<file path="src/rtl/sram_seq_ctrl_pkg.sv">
// Shared sizes and FSM state codes for the SRAM write/scan sequencer.
package sram_seq_ctrl_pkg;
  localparam int ADDR_W = 3;
  localparam int DATA_W = 8;
  localparam int DEPTH  = 8;

  typedef logic [2:0] state_t;
  localparam state_t ST_IDLE    = 3'd0;
  localparam state_t ST_WRITE   = 3'd1;
  localparam state_t ST_RD_ADDR = 3'd2;
  localparam state_t ST_RD_CAP  = 3'd3;
  localparam state_t ST_HOLD    = 3'd4;
endpackage

</file>
<file path="src/rtl/sram_seq_ctrl_btn_edge.sv">
// Button synchroniser plus registered rising-edge pulse generator.
module btn_edge #(
  parameter int SYNC_STAGES = 2
) (
  input  logic clk,
  input  logic rst_n,
  input  logic i_btn,
  output logic o_pulse
);
  logic [SYNC_STAGES-1:0] r_sync;
  logic [SYNC_STAGES-1:0] r_fill;
  logic                   r_prev;
  logic                   r_armed;
  logic                   r_pulse;
  logic                   w_s;
  logic                   w_ready;

  assign w_s     = r_sync[SYNC_STAGES-1];
  assign w_ready = r_fill[SYNC_STAGES-1];
  assign o_pulse = r_pulse;

  // r_armed stays low until a settled low level is seen, so a button held
  // through reset release cannot fire until it is released and pressed again.
  always_ff @(posedge clk or negedge rst_n) begin
    if (!rst_n) begin
      r_sync  <= '0;
      r_fill  <= '0;
      r_prev  <= 1'b0;
      r_armed <= 1'b0;
      r_pulse <= 1'b0;
    end else begin
      r_sync[0] <= i_btn;
      r_fill[0] <= 1'b1;
      for (int i = 1; i < SYNC_STAGES; i++) begin
        r_sync[i] <= r_sync[i-1];
        r_fill[i] <= r_fill[i-1];
      end
      r_prev  <= w_s;
      r_armed <= r_armed | (w_ready & ~w_s);
      r_pulse <= r_armed & w_s & ~r_prev;
    end
  end
endmodule

</file>
<file path="src/rtl/sram_seq_ctrl.sv">
// Button-driven sequencer: writes switch data to an 8x8 SRAM, scans it back to a display.
module sram_seq_ctrl
  import sram_seq_ctrl_pkg::*;
#(
  parameter int TICK_CYCLES = 100_000_000,
  parameter int SYNC_STAGES = 2
) (
  input  logic              clk,
  input  logic              rst_n,
  input  logic              btn_wr,
  input  logic              btn_scan,
  input  logic [DATA_W-1:0] sw_data,
  input  logic [DATA_W-1:0] mem_dout,
  output logic [ADDR_W-1:0] mem_addr,
  output logic [DATA_W-1:0] mem_din,
  output logic              mem_we,
  output logic              mem_isyi,
  output logic [ADDR_W-1:0] disp_addr,
  output logic [DATA_W-1:0] disp_data,
  output logic              disp_valid,
  output logic              busy
);
  localparam int CNT_W = $clog2(TICK_CYCLES) + 1;
  localparam logic [CNT_W-1:0] CNT_LAST = CNT_W'(TICK_CYCLES - 1);

  logic              w_wr_pulse;
  logic              w_scan_pulse;
  logic [ADDR_W-1:0] w_mem_addr;

  state_t            r_state;
  logic [ADDR_W-1:0] r_wr_ptr;
  logic [ADDR_W-1:0] r_scan_ptr;
  logic [CNT_W-1:0]  r_hold_cnt;
  logic [ADDR_W-1:0] r_addr_q;
  logic [ADDR_W-1:0] r_disp_addr;
  logic [DATA_W-1:0] r_disp_data;
  logic              r_disp_valid;

  btn_edge #(.SYNC_STAGES(SYNC_STAGES)) u_wr_edge (
    .clk(clk), .rst_n(rst_n), .i_btn(btn_wr), .o_pulse(w_wr_pulse)
  );

  btn_edge #(.SYNC_STAGES(SYNC_STAGES)) u_scan_edge (
    .clk(clk), .rst_n(rst_n), .i_btn(btn_scan), .o_pulse(w_scan_pulse)
  );

  // Strobes are decoded from state so a reset drops them immediately.
  always_comb begin
    w_mem_addr = r_addr_q;
    case (r_state)
      ST_WRITE:             w_mem_addr = r_wr_ptr;
      ST_RD_ADDR, ST_RD_CAP: w_mem_addr = r_scan_ptr;
      default:              w_mem_addr = r_addr_q;
    endcase
  end

  assign mem_addr   = w_mem_addr;
  assign mem_we     = (r_state == ST_WRITE);
  assign mem_din    = mem_we ? sw_data : '0;
  assign mem_isyi   = 1'b0;
  assign busy       = (r_state == ST_RD_ADDR) || (r_state == ST_RD_CAP) ||
                      (r_state == ST_HOLD);
  assign disp_addr  = r_disp_addr;
  assign disp_data  = r_disp_data;
  assign disp_valid = r_disp_valid;

  always_ff @(posedge clk or negedge rst_n) begin
    if (!rst_n) begin
      r_state      <= ST_IDLE;
      r_wr_ptr     <= '0;
      r_scan_ptr   <= '0;
      r_hold_cnt   <= '0;
      r_addr_q     <= '0;
      r_disp_addr  <= '0;
      r_disp_data  <= '0;
      r_disp_valid <= 1'b0;
    end else begin
      r_addr_q     <= w_mem_addr;
      r_disp_valid <= 1'b0;
      case (r_state)
        ST_IDLE: begin
          if (w_wr_pulse) begin
            r_state <= ST_WRITE;
          end else if (w_scan_pulse) begin
            r_scan_ptr <= '0;
            r_state    <= ST_RD_ADDR;
          end
        end
        ST_WRITE: begin
          r_wr_ptr <= r_wr_ptr + 1'b1;
          r_state  <= ST_IDLE;
        end
        ST_RD_ADDR: r_state <= ST_RD_CAP;
        ST_RD_CAP: begin
          r_disp_data  <= mem_dout;
          r_disp_addr  <= r_scan_ptr;
          r_disp_valid <= 1'b1;
          r_hold_cnt   <= '0;
          r_state      <= ST_HOLD;
        end
        ST_HOLD: begin
          if (r_hold_cnt == CNT_LAST) begin
            r_hold_cnt <= '0;
            if (r_scan_ptr == ADDR_W'(DEPTH - 1)) begin
              r_state <= ST_IDLE;
            end else begin
              r_scan_ptr <= r_scan_ptr + 1'b1;
              r_state    <= ST_RD_ADDR;
            end
          end else begin
            r_hold_cnt <= r_hold_cnt + 1'b1;
          end
        end
        default: r_state <= ST_IDLE;
      endcase
    end
  end
endmodule

</file>
<file path="config.mk">
export PLATFORM = asap7
export DESIGN_NAME = sram_seq_ctrl
export DESIGN_NICKNAME = d
export VERILOG_FILES = /design/src/rtl/sram_seq_ctrl_pkg.sv /design/src/rtl/sram_seq_ctrl_btn_edge.sv /design/src/rtl/sram_seq_ctrl.sv
export SDC_FILE = /design/constraint.sdc
export NUM_CORES = 1
export LEC_CHECK = 0
export BUFFER_PORTS_ARGS = -buffer_cell BUFx2_ASAP7_75t_R
export CAP_MARGIN = 20
export CORE_MARGIN = 1
export CORE_UTILIZATION = 55
export CORNER = WC
export DETAILED_ROUTE_END_ITERATION = 16
export PLACE_DENSITY = 0.77
export SLEW_MARGIN = 0
export SYNTH_ARGS = -nofsm -noshare
export SYNTH_HDL_FRONTEND = slang
export SYNTH_SLANG_ARGS = --single-unit
export TNS_END_PERCENT = 20
</file>
<file path="constraint.sdc">
# times in ps, capacitances in fF
create_clock -name clk -period 1100 [get_ports clk]
set_clock_uncertainty 5 [all_clocks]
set_input_delay 55 -clock clk [delete_from_list [all_inputs] [get_ports clk]]
set_output_delay 55 -clock clk [all_outputs]
set_load 2 [all_outputs]
</file>
Word level (Yosys, flattened, before mapping). Cells that the tools add are included.

Word-level logic and storage cells: 67. Output and inout bits: 26. Register bits after elaboration: 66. Bits in writable memories: 0. Input port bits: 20. Memories kept: 0. ROM bits: 0. Bits in latches: 0.

$add $sub $neg: 3. Multipliers: 0. Divide/modulo/power cells: 0. Equal/unequal tests: 11. Reduce and logical (&&, ||, !) cells: 8. Bitwise gates (word level): 12. Shift operators: 0. Order comparisons: 0. Muxes and demuxes: 15.

Operators with widths (count): 28-bit case mux with 2 select lines (1); 28-bit by 1-bit adder with 28-bit output, second input constant (1); 28-bit by 27-bit == test with 1-bit output, second input constant (1); 28-bit two-way mux (1); 3-bit two-way mux (7); 3-bit case mux with 2 select lines (2); 3-bit case mux with 4 select lines (1); 8-bit two-way mux (1); 3-bit by 1-bit adder with 3-bit output, second input constant (2); 1-bit AND (6); 3-bit by 2-bit == test with 1-bit output, second input constant (2); 3-bit == test, second input constant (2); 5-bit AND reduction (1); 2-bit by 1-bit != test with 1-bit output, second input constant (2); 2-bit != test, second input constant (2); 1-bit inverter (4); 2-bit nonzero test (2); 3-bit by 1-bit == test with 1-bit output, second input constant (1); 3-bit logical NOT (1); 3-bit by 1-bit != test with 1-bit output, second input constant (1); 1-bit logical OR (2); 2-bit two-way mux (1); 1-bit OR (2); 2-bit AND reduction (1); other kinds (2) (2).

Depth between registers and ports, before layout. Gate-level depths: netlist of the first run.

Depth after elaboration: 4. Gate-level depth with buffers: 7. Mapped depth without buffers: 5.

By module. Synthesis of the first run repeated with hierarchy kept, for this count alone.

Cell total of the unflattened synthesis: 362. Area total of the unflattened synthesis: 50.111 um2.

Modules (own cells, without submodules): sram_seq_ctrl (sequential area each 19.712 um2, instances 1, area each 43.550 um2, cells an instance 332); btn_edge (sequential area each 2.654 um2, instances 2, area each 3.280 um2, cells an instance 15).

Worst setup path before layout of the first run. No wires, ideal clock.

Path type: flip-flop to flip-flop. From: register r_hold_cnt[3]. To: register r_hold_cnt[26]. Arrival: 438.9 ps. Stages on the path, launching flop included: 8. Period minus slack after synthesis: 482.7 ps. Path buffers: 2. Library setup time: 38.8 ps. Required time: 1056.2 ps. Setup slack: 617.3 ps. Cells stage by stage: DFFASRHQNx1 > OR4x1 > BUFx6f > OR4x1 > BUFx6f > OR5x1 > OR3x1 > OAI21x1.

Cells in the longest elaborated chain, start to end: 3. Elaborated cells between the ends (all ways): 4. Classes of those cells: add/sub (1); eq/ne (1); mux (2).

RTL lines: from (decl) (line sram_seq_ctrl.sv:33) `logic [CNT_W-1:0] r_hold_cnt;`; from (signal assigned) (line sram_seq_ctrl.sv:111) `r_hold_cnt <= r_hold_cnt + 1'b1;`; 28-bit by 1-bit adder with 28-bit output or 28-bit by 27-bit == test with 1-bit output (tied branches) (line sram_seq_ctrl.sv:111, sram_seq_ctrl.sv:102); 28-bit two-way mux (*) (line sram_seq_ctrl.sv:102) `if (r_hold_cnt == CNT_LAST) begin`; 28-bit case mux with 2 select lines (*) (line sram_seq_ctrl.sv:80) `case (r_state)`.

Mark *: on every way between the ends. The rest lies on a longest branch, timed or not. A chain may end at the register's enable or synchronous reset.

Final worst setup path of the first run.
From: register r_state[2]. To: register r_hold_cnt[21].

Cells in the longest elaborated chain, start to end: 2. Elaborated cells between the ends (all ways): 4. Classes of those cells: eq/ne (2); mux (1); reduce/logical (1).

RTL lines: from (decl) (line sram_seq_ctrl.sv:30) `state_t r_state;`; from (signal assigned) (line sram_seq_ctrl.sv:69) `r_state <= ST_IDLE;`; from (signal assigned) (line sram_seq_ctrl.sv:83) `r_state <= ST_WRITE;`; from (signal assigned) (line sram_seq_ctrl.sv:86) `r_state <= ST_RD_ADDR;`; 3-bit == test or 3-bit by 2-bit == test with 1-bit output (tied branches) (line sram_seq_ctrl.sv:80); 28-bit case mux with 2 select lines or 2-bit nonzero test (tied branches).

Several ways; a longest one is shown, not always the timed one.

==> summary.txt, run 1 <==
Pwr
  • Peak supply drop: roughly 0.0011 V
  • Pwr Total: about 170 uW
  • Pwr per Cell Area: between 3000 and 4000 mW/mm2
  • Leakage: approximately 0.56 uW

Placed design
  • Gpl congestion: between 0.5 and 0.6
  • Port bufs: 44
  • Hpwl dp: slightly below 600 um

Timing
  • Worst-margin pin slew: around 250 ps
  • Tcrit/Tclk final: about 56%
  • Setup tns final: 0 ps
  • Tmin final: ~620 ps
  • Hold Vio Cnt, Final: 0
  • Setup violators final: 0
  • Max-slew violations: 0
  • RSZ-0062 raised after global routing: no
  • Max_slew headroom: 23.1%
  • Fmax: 1620 MHz

Clock network
  • Root buffer cell: BUFx2
  • Clock Pin Slew Worst Setup and Hold Paths: ~54 ps
  • Total CTS buffers: 9
  • Worst-skew pair later-pin latency: slightly below 100 ps
  • Sink Count: between 60 and 70
  • Post_cts resized: 0
  • TritonCTS clock tree: done
  • CTS Buffer Depth: 2
  • H-Tree Level Count: 3

Detailed routing
  • Avg WL per Cell: approximately 1.6 um
  • DRT M2 WL: 323 um
  • DR DRC count: 0
  • Via count: around 3400
  • Vias per cell: approximately 6.5
  • DRT antenna net count: 0
  • First drt pass iteration count: 3
  • Detailed-routed wire length on M4: 90 um
  • M3 wire length: approximately 400 um
  • Final wirelength: 847 um
  • Iter 0 DRT Violations: 102

Critical path
  • R2r worst-path depth: 6
  • Crit path kind: register to register
  • CP endpoint kind: register
  • Crit start category: register
  • WP data required: around 1200 ps
  • Largest fanout on the critical path: 24
  • Crit path DAT: about 680 ps

Synthesis
  • Synth cell types: 35
  • Mapped Area: 48.5 um2
  • YS warnings: 1
  • Register area share after synthesis: around 50%
  • Syn Inst Count: 330
  • Number of synthesized register bits: 64
  • Syn avg cell area: roughly 0.15 um2

Floorplan
  • Placeable core area: between 80 and 90 um2
  • Site Rows: 34
  • Die Wd: 11.4 um
  • Total I/O pin count: 46
  • Height of the die: 11.4 um
  • Initial core utilization: around 57%
  • Die ar.: approximately 130 um2

Min path
  • Hold Crit Class: primary input to asynchronous set/reset pin

Final layout
  • Ant diodes: 0
  • Final net count: 469
  • Commonest non-fill, non-tap cell in the layout: BUFx2
  • Most frequent cells in the layout: BUFx2, TIEHIx1, DFFASRHQNx1, INVx1, AND2x2
  • Layout area overhead: 19.7%
  • Ratio of cells with drive above 1 in the final layout: between 30% and 40%

Outcome
  • Run status: finished clean

Global routing
  • Total Routing Usage GR: between 8 and 9%
  • First-pass GRT wire length: about 1400 um
  • Largest net degree at the start of global routing: 38
  • Vias in the first global route: just under 3000
  • Grt ovf: 0

Run
  • Max Cap Viol: 0
==> worst paths after layout <==
kind | from | slack (ps) | to
setup / recovery | r_state[2] | 483 | r_hold_cnt[21]
hold / removal | rst_n | 20 | u_wr_edge.r_sync[1]
setup reg to reg | r_state[2] | 483 | r_hold_cnt[21]
hold reg to reg | u_wr_edge.r_sync[0] | 61 | u_wr_edge.r_sync[1]
max in group asynchronous | rst_n | 985 | r_hold_cnt[20]
min in group clk | btn_wr | 23 | u_wr_edge.r_sync[0]
==> flip-flops by register name, indices dropped and copies added, names as in the netlist, 2 cells and up <==
| signal | cells |
|---|---|
| r_state | 3 |
| r_addr_q | 3 |
| disp_addr | 3 |
| disp_data | 8 |
| u_scan_edge.r_fill | 2 |
| u_scan_edge.r_sync | 2 |
| r_scan_ptr | 3 |
| r_wr_ptr | 3 |
| r_hold_cnt | 28 |
| u_wr_edge.r_sync | 2 |
==> per-layer routing <==
layer	up-vias	part of all wire, %	GRT usage [%]
M7	-	0	0
M5	0	2.6	2.85
M2	1884	38	19.2
M6	0	0	0
M4	23	11	3.13
M1	1297	-	-
M3	205	48	15.8
==> stage by stage <==
step                      area (um2)  setup WS (ps)  hold slack (ps)  instances  util [%]
final                           58.0            483             20.4        522      67.7
after global routing            58.0            457             10.8        522      67.7
after CTS                       57.8            481           0.0908        519      67.4
after detailed placement        55.2            489             56.9        490      64.3
after global placement          55.2            506             56.8        490      64.3
after floorplan                 51.3            617             21.8        394         -
==> synth_stat cells <==
library cell / n / area (um2)
OR4x1: 11 / 1.12
DFFASRHQNx1: 64 / 24.3
AND2x2: 26 / 2.27
OAI21x1: 15 / 1.75
OR3x1: 21 / 1.84
OA211x2: 5 / 0.583
AOI211x1: 1 / 0.175
AO221x1: 3 / 0.437
XOR2x2: 4 / 0.642
OA31x2: 1 / 0.219
AND4x1: 4 / 0.408
AO211x2: 1 / 0.233
AO22x1: 4 / 0.525
OR2x4: 1 / 0.117
NOR3x1: 2 / 0.321
BUFx3: 1 / 0.0875
BUFx6f: 2 / 0.292
TIEHIx1: 1 / 0.0437
OR4x2: 1 / 0.117
NAND3x1: 2 / 0.321
INVx1: 44 / 1.92
NOR2x1: 6 / 0.525
NAND2x1: 11 / 0.962
BUFx2: 15 / 1.09
TIELOx1: 1 / 0.0437
AOI21x1: 7 / 0.816
AND3x1: 18 / 1.57
AO21x1: 25 / 2.19
XNOR2x2: 2 / 0.321
AO32x1: 3 / 0.350
OA21x2: 12 / 1.22
OR5x1: 3 / 0.350
AO31x2: 1 / 0.233
AND5x1: 3 / 0.350
OR2x2: 9 / 0.787
==> critical path, stage by stage (launching register included) <==
cell and delay, ps:
DFFASRHQNx1 131, INVx1 67, OR3x1 39, BUFx2 77, INVx1 119, AOI21x1 88, AND3x1 57
==> power by group <==
part,internal [uW],leakage (uW),switching (uW),total (uW)
Combinational,35.6,0.399,40.7,76.6
Sequential,55.5,0.136,7.63,63.3
Clock,13.8,0.0232,20.6,34.4
==> kinds of logic (layout without fill, tap and decap cells) <==
kind of cell,after synthesis,in the layout,synth area share [%]
AND/OR/NAND/NOR,118,118,22.8
AO/OA/AOI/OAI,78,78,18.0
flip-flops,64,64,50.0
buffers and inverters,62,122,7.00
XOR/XNOR,6,6,1.98
other,2,66,0.180
==> cell type report <==
| class | count | area [um2] |
|---|---|---|
| multi-input combinational | 202 | 20.8 |
| inverter | 44 | 1.92 |
| clock inverter | 5 | 0.656 |
| tie | 66 | 2.89 |
| sequential | 64 | 24.3 |
| tap | 68 | 1.98 |
| timing repair buffer | 62 | 4.53 |
| clock buffer | 11 | 1.04 |
| fill | 443 | 27.7 |
==> what timing repair did <==
item,in CTS,in global routing
endpoints found under the hold margin,44,3
hold buffers,13,3
setup buffers,0,0
endpoints found under the setup margin,0,0
Power figures use the tool's default switching activity.
==> run 2, diff against run 1 <==
==> constraint.sdc (replaced) <==
# times in ps, capacitances in fF
create_clock -name clk -period 580 [get_ports clk]
set_clock_uncertainty 5 [all_clocks]
set_input_delay 29 -clock clk [delete_from_list [all_inputs] [get_ports clk]]
set_output_delay 29 -clock clk [all_outputs]
set_load 2 [all_outputs]
==> run 2 against run 1 <==
  * Combinational power increased by 100%
  * First-iteration DRC count fell by 45%
  * Design area up 2.1%
  * Largest cell class unchanged
  * Largest power group unchanged
==> summary.txt, run 2 (synthesized netlist as in run 1, its figures left out) <==
Clock network
  • Worst-skew pair later-pin latency: 99 ps (was 97 ps)
  • Total CTS buffers: 9 (unchanged)
  • CTS Buffer Depth: 2 (unchanged)
  • Sink Count: 64 (unchanged)
  • H-Tree Level Count: 3 (unchanged)
  • Root buffer cell: BUFx2 (unchanged)
  • Clock Pin Slew Worst Setup and Hold Paths: 63 ps (was 54 ps)
  • TritonCTS clock tree: done (unchanged)

Final layout
  • Ratio of cells with drive above 1 in the final layout: 34.0% (was 31.1%)
  • Core Util, Final: 69.1% (was 67.7%)
  • Non-Filler Instances: 542 (was 522)
  • Final net count: 489 (was 469)
  • Most frequent cells in the layout: BUFx2, TIEHIx1, DFFASRHQNx1, INVx1, AND2x2 (unchanged)
  • Number of flip-flops in the largest register: 28 (unchanged)
  • Ant diodes: 0 (unchanged)
  • Layout area overhead: 22.2% (was 19.7%)
  • Top reg by flops: r_hold_cnt (unchanged)
  • Commonest non-fill, non-tap cell in the layout: BUFx2 (unchanged)

Critical path
  • Crit path DAT: 575 ps (was 681 ps)
  • Max incr delay on CP: 126 ps (was 131 ps)
  • WP data required: 644 ps (was 1164 ps)
  • Critical path, cell by cell: OR4x1 > OR4x1 > OR5x1 > OR3x1 > OAI21x1 (was INVx1 > OR3x1 > BUFx2 > INVx1 > AOI21x1 > AND3x1)
  • Reg2reg setup slack: 69 ps (was 483 ps)
  • CP endpoint kind: register (unchanged)
  • Crit start category: register (unchanged)
  • Crit path kind: register to register (unchanged)
  • Worst reg2reg endpoint: r_hold_cnt[26] (was r_hold_cnt[21])
  • FF-to-FF Start: r_hold_cnt[4] (was r_state[2])
  • CP most frequent cell: OR4x1 (was INVx1)
  • Worst path slowest cell: DFFASRHQNx1 (unchanged)
  • R2r worst-path depth: 5 (was 6)
  • Largest fanout on the critical path: 11 (was 24)

Timing
  • Max_slew headroom: 50.9% (was 23.1%)
  • RSZ-0062 raised after global routing: no (unchanged)
  • Tmin final: 511 ps (was 617 ps)
  • Tcrit/Tclk final: 88.0% (was 56.1%)
  • Hold Vio Cnt, Final: 0 (unchanged)
  • Setup tns final: 0 ps (unchanged)
  • Max-slew violations: 0 (unchanged)
  • Worst-margin pin slew: 157 ps (was 246 ps)
  • Setup violators final: 0 (unchanged)
  • Fmax: 1960 MHz (was 1620 MHz)

Floorplan
  • Placeable core area: 85.8 um2 (unchanged)
  • Height of the die: 11.4 um (unchanged)
  • Initial core utilization: 56.6% (unchanged)
  • Site Rows: 34 (unchanged)
  • Total I/O pin count: 46 (unchanged)
  • Die Wd: 11.4 um (unchanged)
  • Die ar.: 130 um2 (unchanged)

Min path
  • Hold Crit Class: primary input to asynchronous set/reset pin (unchanged)

Detailed routing
  • DR DRC count: 0 (unchanged)
  • Vias per cell: 6.49 (was 6.53)
  • Iter 0 DRT Violations: 56 (was 102)
  • Detailed-routed wire length on M4: 98 um (was 90 um)
  • DRT M2 WL: 309 um (was 323 um)
  • Via count: 3516 (was 3409)
  • Final wirelength: 903 um (was 847 um)
  • M3 wire length: 476 um (was 410 um)
  • Avg WL per Cell: 1.67 um (was 1.62 um)
  • DRT antenna net count: 0 (unchanged)
  • Top sig layer: M5 (unchanged)
  • First drt pass iteration count: 3 (unchanged)

Placed design
  • Port bufs: 44 (unchanged)
  • Gpl congestion: 0.536 (was 0.552)
  • Placed insts: 498 (was 490)
  • Hpwl dp: 635 um (was 594 um)

Pwr
  • Peak supply drop: 0.00232 V (was 0.00112 V)
  • Pwr per Cell Area: 5610 mW/mm2 (was 3000 mW/mm2)
  • Leakage: 0.580 uW (was 0.558 uW)

Global routing
  • Grt ovf: 0 (unchanged)
  • First-pass GRT wire length: 1490 um (was 1360 um)
  • Total Routing Usage GR: 9.09% (was 8.30%)
  • Largest net degree at the start of global routing: 52 (was 38)
  • Vias in the first global route: 3318 (was 2983)

Run
  • Max Cap Viol: 0 (unchanged)

Outcome
  • Run status: finished clean (unchanged)
[run 2: cell count changes in the layout (fill, tap and decap cells not counted)]
cell	delta
BUFx2	+19
INVx4	-3
INVx5	+3
INVx6	+2
BUFx10	-1
CKINVDCx5p33	-1
INVx3	+1
[run 2: per-stage QoR]
step | total power [uW] | instance area, um2 | setup slack [ps] | hold WS (ps)
global placement | 267 | 55.8 | 87.6 | 30.8
global route | 345 | 59.3 | 63.5 | 12.5
floorplan | 234 | 51.3 | 97.3 | -4.25
CTS | 332 | 59.3 | 75.7 | 13.8
detailed placement | 270 | 55.8 | 82.8 | 30.9
finish | 332 | 59.3 | 69.4 | 13.0
[run 2: layout make-up]
type / instances / area [um2]
Tap cell: 68 / 1.98
Timing Repair Buffer: 82 / 6.09
Tie cell: 66 / 2.89
Sequential cell: 64 / 24.3
Multi-Input combinational cell: 202 / 20.8
Clock inverter: 7 / 0.685
Clock buffer: 9 / 0.656
Fill cell: 450 / 26.5
Inverter: 44 / 1.92
[run 2: worst max-delay path by stage]
stage	startpoint	end	slack (ps)	cells past startpoint
after CTS	r_hold_cnt[4]	r_hold_cnt[26]	76	5
after detailed placement	r_hold_cnt[4]	r_hold_cnt[26]	83	5
after global routing	r_hold_cnt[4]	r_hold_cnt[26]	64	5
after global placement	r_hold_cnt[4]	r_hold_cnt[26]	88	5
final	r_hold_cnt[4]	r_hold_cnt[26]	69	5
after floorplan	r_hold_cnt[3]	r_hold_cnt[26]	97	7
[run 2: worst max-delay path: cells and delay by family (launching register included)]
kind               cells  cell delay, ps
AOI/OAI and AO/OA      1              14
DFF                    1             126
and+or+nand+nor        4             334
[run 2: where the power goes]
group          switching (uW)  leakage, uW  internal, uW
Sequential               10.5        0.136           105
Clock                    42.8       0.0202          18.5
Combinational            83.4        0.424          71.1
[run 2: what timing repair did]
action,4_1_cts,5_1_grt
hold buffers,28,0
setup buffers,0,0
hold endpoints to repair,61,0
[run 2: metal layers]
layer,vias up,track usage [%]
M1,1337,-
M5,0,1.72
M3,216,19.8
M6,0,0
M7,-,0
M2,1943,18.4
M4,20,4.38
==> run 3, diff against run 2 <==
==> constraint.sdc (replaced) <==
# times in ps, capacitances in fF
create_clock -name clk -period 580 [get_ports clk]
set_clock_uncertainty 5 [all_clocks]
set_input_delay 0 -clock clk [delete_from_list [all_inputs] [get_ports clk]]
set_output_delay 0 -clock clk [all_outputs]
set_load 2 [all_outputs]
==> run 3 against run 2 <==
  * Core utilization increased by 1.1 points
  * Highest routed layer unchanged
  * Setup slack improved by 0.38 ps
  * Critical endpoint unchanged
  * Sequential power about the same
  * Sequential share of layout area shrank 0.65 points
  * Total power rose by 0.43%
  * Global-route usage is 0.17 points higher
  * Critical path type unchanged
  * Largest power group unchanged
  * Combinational power about the same
==> summary.txt, run 3 (synthesized netlist as in run 1, its figures left out) <==
Clock network
  • H-Tree Level Count: 3 (unchanged)
  • Sink Count: 64 (unchanged)
  • Clock Pin Slew Worst Setup and Hold Paths: 59 ps (was 63 ps)
  • Root buffer cell: BUFx2 (unchanged)
  • CTS Buffer Depth: 2 (unchanged)
  • Worst-skew pair later-pin latency: 100 ps (was 99 ps)
  • Setup bufs post-CTS: 0 (unchanged)
  • Total CTS buffers: 9 (unchanged)
  • Hold_buf cts: 39 (was 28)
  • TritonCTS clock tree: done (unchanged)

Critical path
  • Largest fanout on the critical path: 11 (unchanged)
  • Worst reg2reg endpoint: r_hold_cnt[26] (unchanged)
  • Crit path kind: register to register (unchanged)
  • CP endpoint kind: register (unchanged)
  • R2r worst-path depth: 5 (unchanged)
  • Reg2reg setup slack: 70 ps (was 69 ps)
  • Worst setup path endpoint: r_hold_cnt[26] (unchanged)
  • FF-to-FF Start: r_hold_cnt[4] (unchanged)
  • CP startpoint: r_hold_cnt[4] (unchanged)
  • Crit start category: register (unchanged)
  • Crit path DAT: 573 ps (was 575 ps)
  • WP data required: 643 ps (was 644 ps)

Timing
  • Tcrit/Tclk final: 88.0% (about the same)
  • Fmax: 1960 MHz (about the same)
  • Max-slew violations: 0 (unchanged)
  • Tmin final: 510 ps (was 511 ps)
  • Worst-margin pin slew: 141 ps (was 157 ps)
  • Setup tns final: 0 ps (unchanged)
  • RSZ-0062 raised after global routing: no (unchanged)
  • Setup violators final: 0 (unchanged)
  • Hold Vio Cnt, Final: 0 (unchanged)
  • Max_slew headroom: 55.8% (was 50.9%)

Final layout
  • Ratio of cells with drive above 1 in the final layout: 35.5% (was 34.0%)
  • Ant diodes: 0 (unchanged)
  • Finished Cell Area: 60.2 um2 (was 59.3 um2)
  • Final net count: 500 (was 489)
  • Layout area overhead: 24.1% (was 22.2%)
  • Most frequent cells in the layout: BUFx2, TIEHIx1, DFFASRHQNx1, INVx1, AND2x2 (unchanged)
  • Number of flip-flops in the largest register: 28 (unchanged)
  • Top reg by flops: r_hold_cnt (unchanged)
  • Commonest non-fill, non-tap cell in the layout: BUFx2 (unchanged)

Global routing
  • Grt ovf: 0 (unchanged)
  • Largest net degree at the start of global routing: 44 (was 52)
  • Total Routing Usage GR: 9.26% (was 9.09%)
  • Vias in the first global route: 3354 (was 3318)
  • First-pass GRT wire length: 1510 um (was 1490 um)

Pwr
  • Cell-internal power: 196 uW (was 195 uW)
  • Switching pwr: 137 uW (about the same)
  • Sw Share: 40.9% (was 41.2%)
  • Clock power share: 18.2% (was 18.5%)
  • Sequential share of power: 34.7% (was 34.9%)
  • Logic pwr share: 47.1% (was 46.7%)
  • Pwr per Cell Area: 5540 mW/mm2 (was 5610 mW/mm2)
  • Peak supply drop: 0.00210 V (was 0.00232 V)
  • Leakage: 0.596 uW (was 0.580 uW)

Floorplan
  • Site Rows: 34 (unchanged)
  • Die ar.: 130 um2 (unchanged)
  • Total I/O pin count: 46 (unchanged)
  • Placeable core area: 85.8 um2 (unchanged)
  • Initial core utilization: 56.6% (unchanged)
  • Height of the die: 11.4 um (unchanged)
  • Die Wd: 11.4 um (unchanged)

Detailed routing
  • DR DRC count: 0 (unchanged)
  • Via count: 3611 (was 3516)
  • Final wirelength: 936 um (was 903 um)
  • DRT antenna net count: 0 (unchanged)
  • Vias per cell: 6.53 (was 6.49)
  • First drt pass iteration count: 4 (was 3)
  • Avg WL per Cell: 1.69 um (was 1.67 um)
  • Iter 0 DRT Violations: 70 (was 56)

Placed design
  • Gpl congestion: 0.538 (was 0.536)
  • Port bufs: 44 (unchanged)
  • Hpwl dp: 644 um (was 635 um)
  • Placed inst area: 55.8 um2 (unchanged)

Run
  • Max Cap Viol: 0 (unchanged)

Min path
  • Hold Crit Class: primary input to asynchronous set/reset pin (unchanged)

Outcome
  • Run status: finished clean (unchanged)
[run 3: cell count changes in the layout (fill, tap and decap cells not counted)]
cell,previous run,this run
BUFx6f,0,1
BUFx2,89,100
INVx6,2,0
CKINVDCx5p33,0,1
BUFx8,1,0
INVx3,2,1
INVx4,0,2
[run 3: how the worst min path moves through the flow]
| stage | start | endpoint | slack (ps) | cells past startpoint |
|---|---|---|---|---|
| 2_1_floorplan | rst_n | disp_addr[0] | -33 | 0 |
| 3_3_place_gp | btn_wr | u_wr_edge.r_sync[0] | 2 | 1 |
| 3_5_place_dp | btn_scan | u_scan_edge.r_sync[0] | 2 | 1 |
| 4_1_cts | rst_n | r_wr_ptr[2] | 7 | 6 |
| 5_1_grt | rst_n | r_wr_ptr[2] | 4 | 6 |
| 6_report | rst_n | r_wr_ptr[2] | 3 | 6 |
[run 3: routing by layer]
layer | routed length (um) | GRT usage, % | vias to the layer above
M5 | 23 | 2.72 | 0
M6 | 0 | 0 | 0
M7 | 0 | 0 | -
M2 | 330 | 19.4 | 1992
M3 | 480 | 19.7 | 237
M4 | 101 | 3.39 | 23
M1 | - | - | 1359
[run 3: worst max-delay path: stages, from the launching register on]
cell,delay (ps)
DFFASRHQNx1,126
OR4x1,80
OR4x1,108
OR5x1,92
OR3x1,54
OAI21x1,14
[run 3: power by group through the flow]
stage               Clock [uW]  Sequential, uW  Combinational [uW]
floorplan                    0             118                 115
global placement             0             118                 150
detailed placement           0             118                 152
CTS                       61.2             116                 157
global route              64.2             117                 165
finish                    60.6             116                 157
[run 3: through the flow]
| stage | setup WS [ps] | hold WS, ps | total power [uW] | utilization [%] | cells |
|---|---|---|---|---|---|
| global placement | 87.7 | 1.80 | 268 | 65.0 | 498 |
| CTS | 72.4 | 7.02 | 334 | 70.2 | 553 |
| floorplan | 97.3 | -33.2 | 234 | - | 394 |
| finish | 69.8 | 2.85 | 334 | 70.2 | 553 |
| global route | 59.5 | 3.80 | 347 | 70.2 | 553 |
| detailed placement | 80.6 | 1.89 | 270 | 65.0 | 498 |
[run 3: cell type report]
type	count	area [um2]
multi-input cells	202	20.8
tie cells	66	2.89
clock buffers	9	0.656
clock inverters	7	0.875
repair buffers	93	6.87
flip-flops and latches	64	24.3
well taps	68	1.98
fillers	419	25.5
inverters	44	1.92
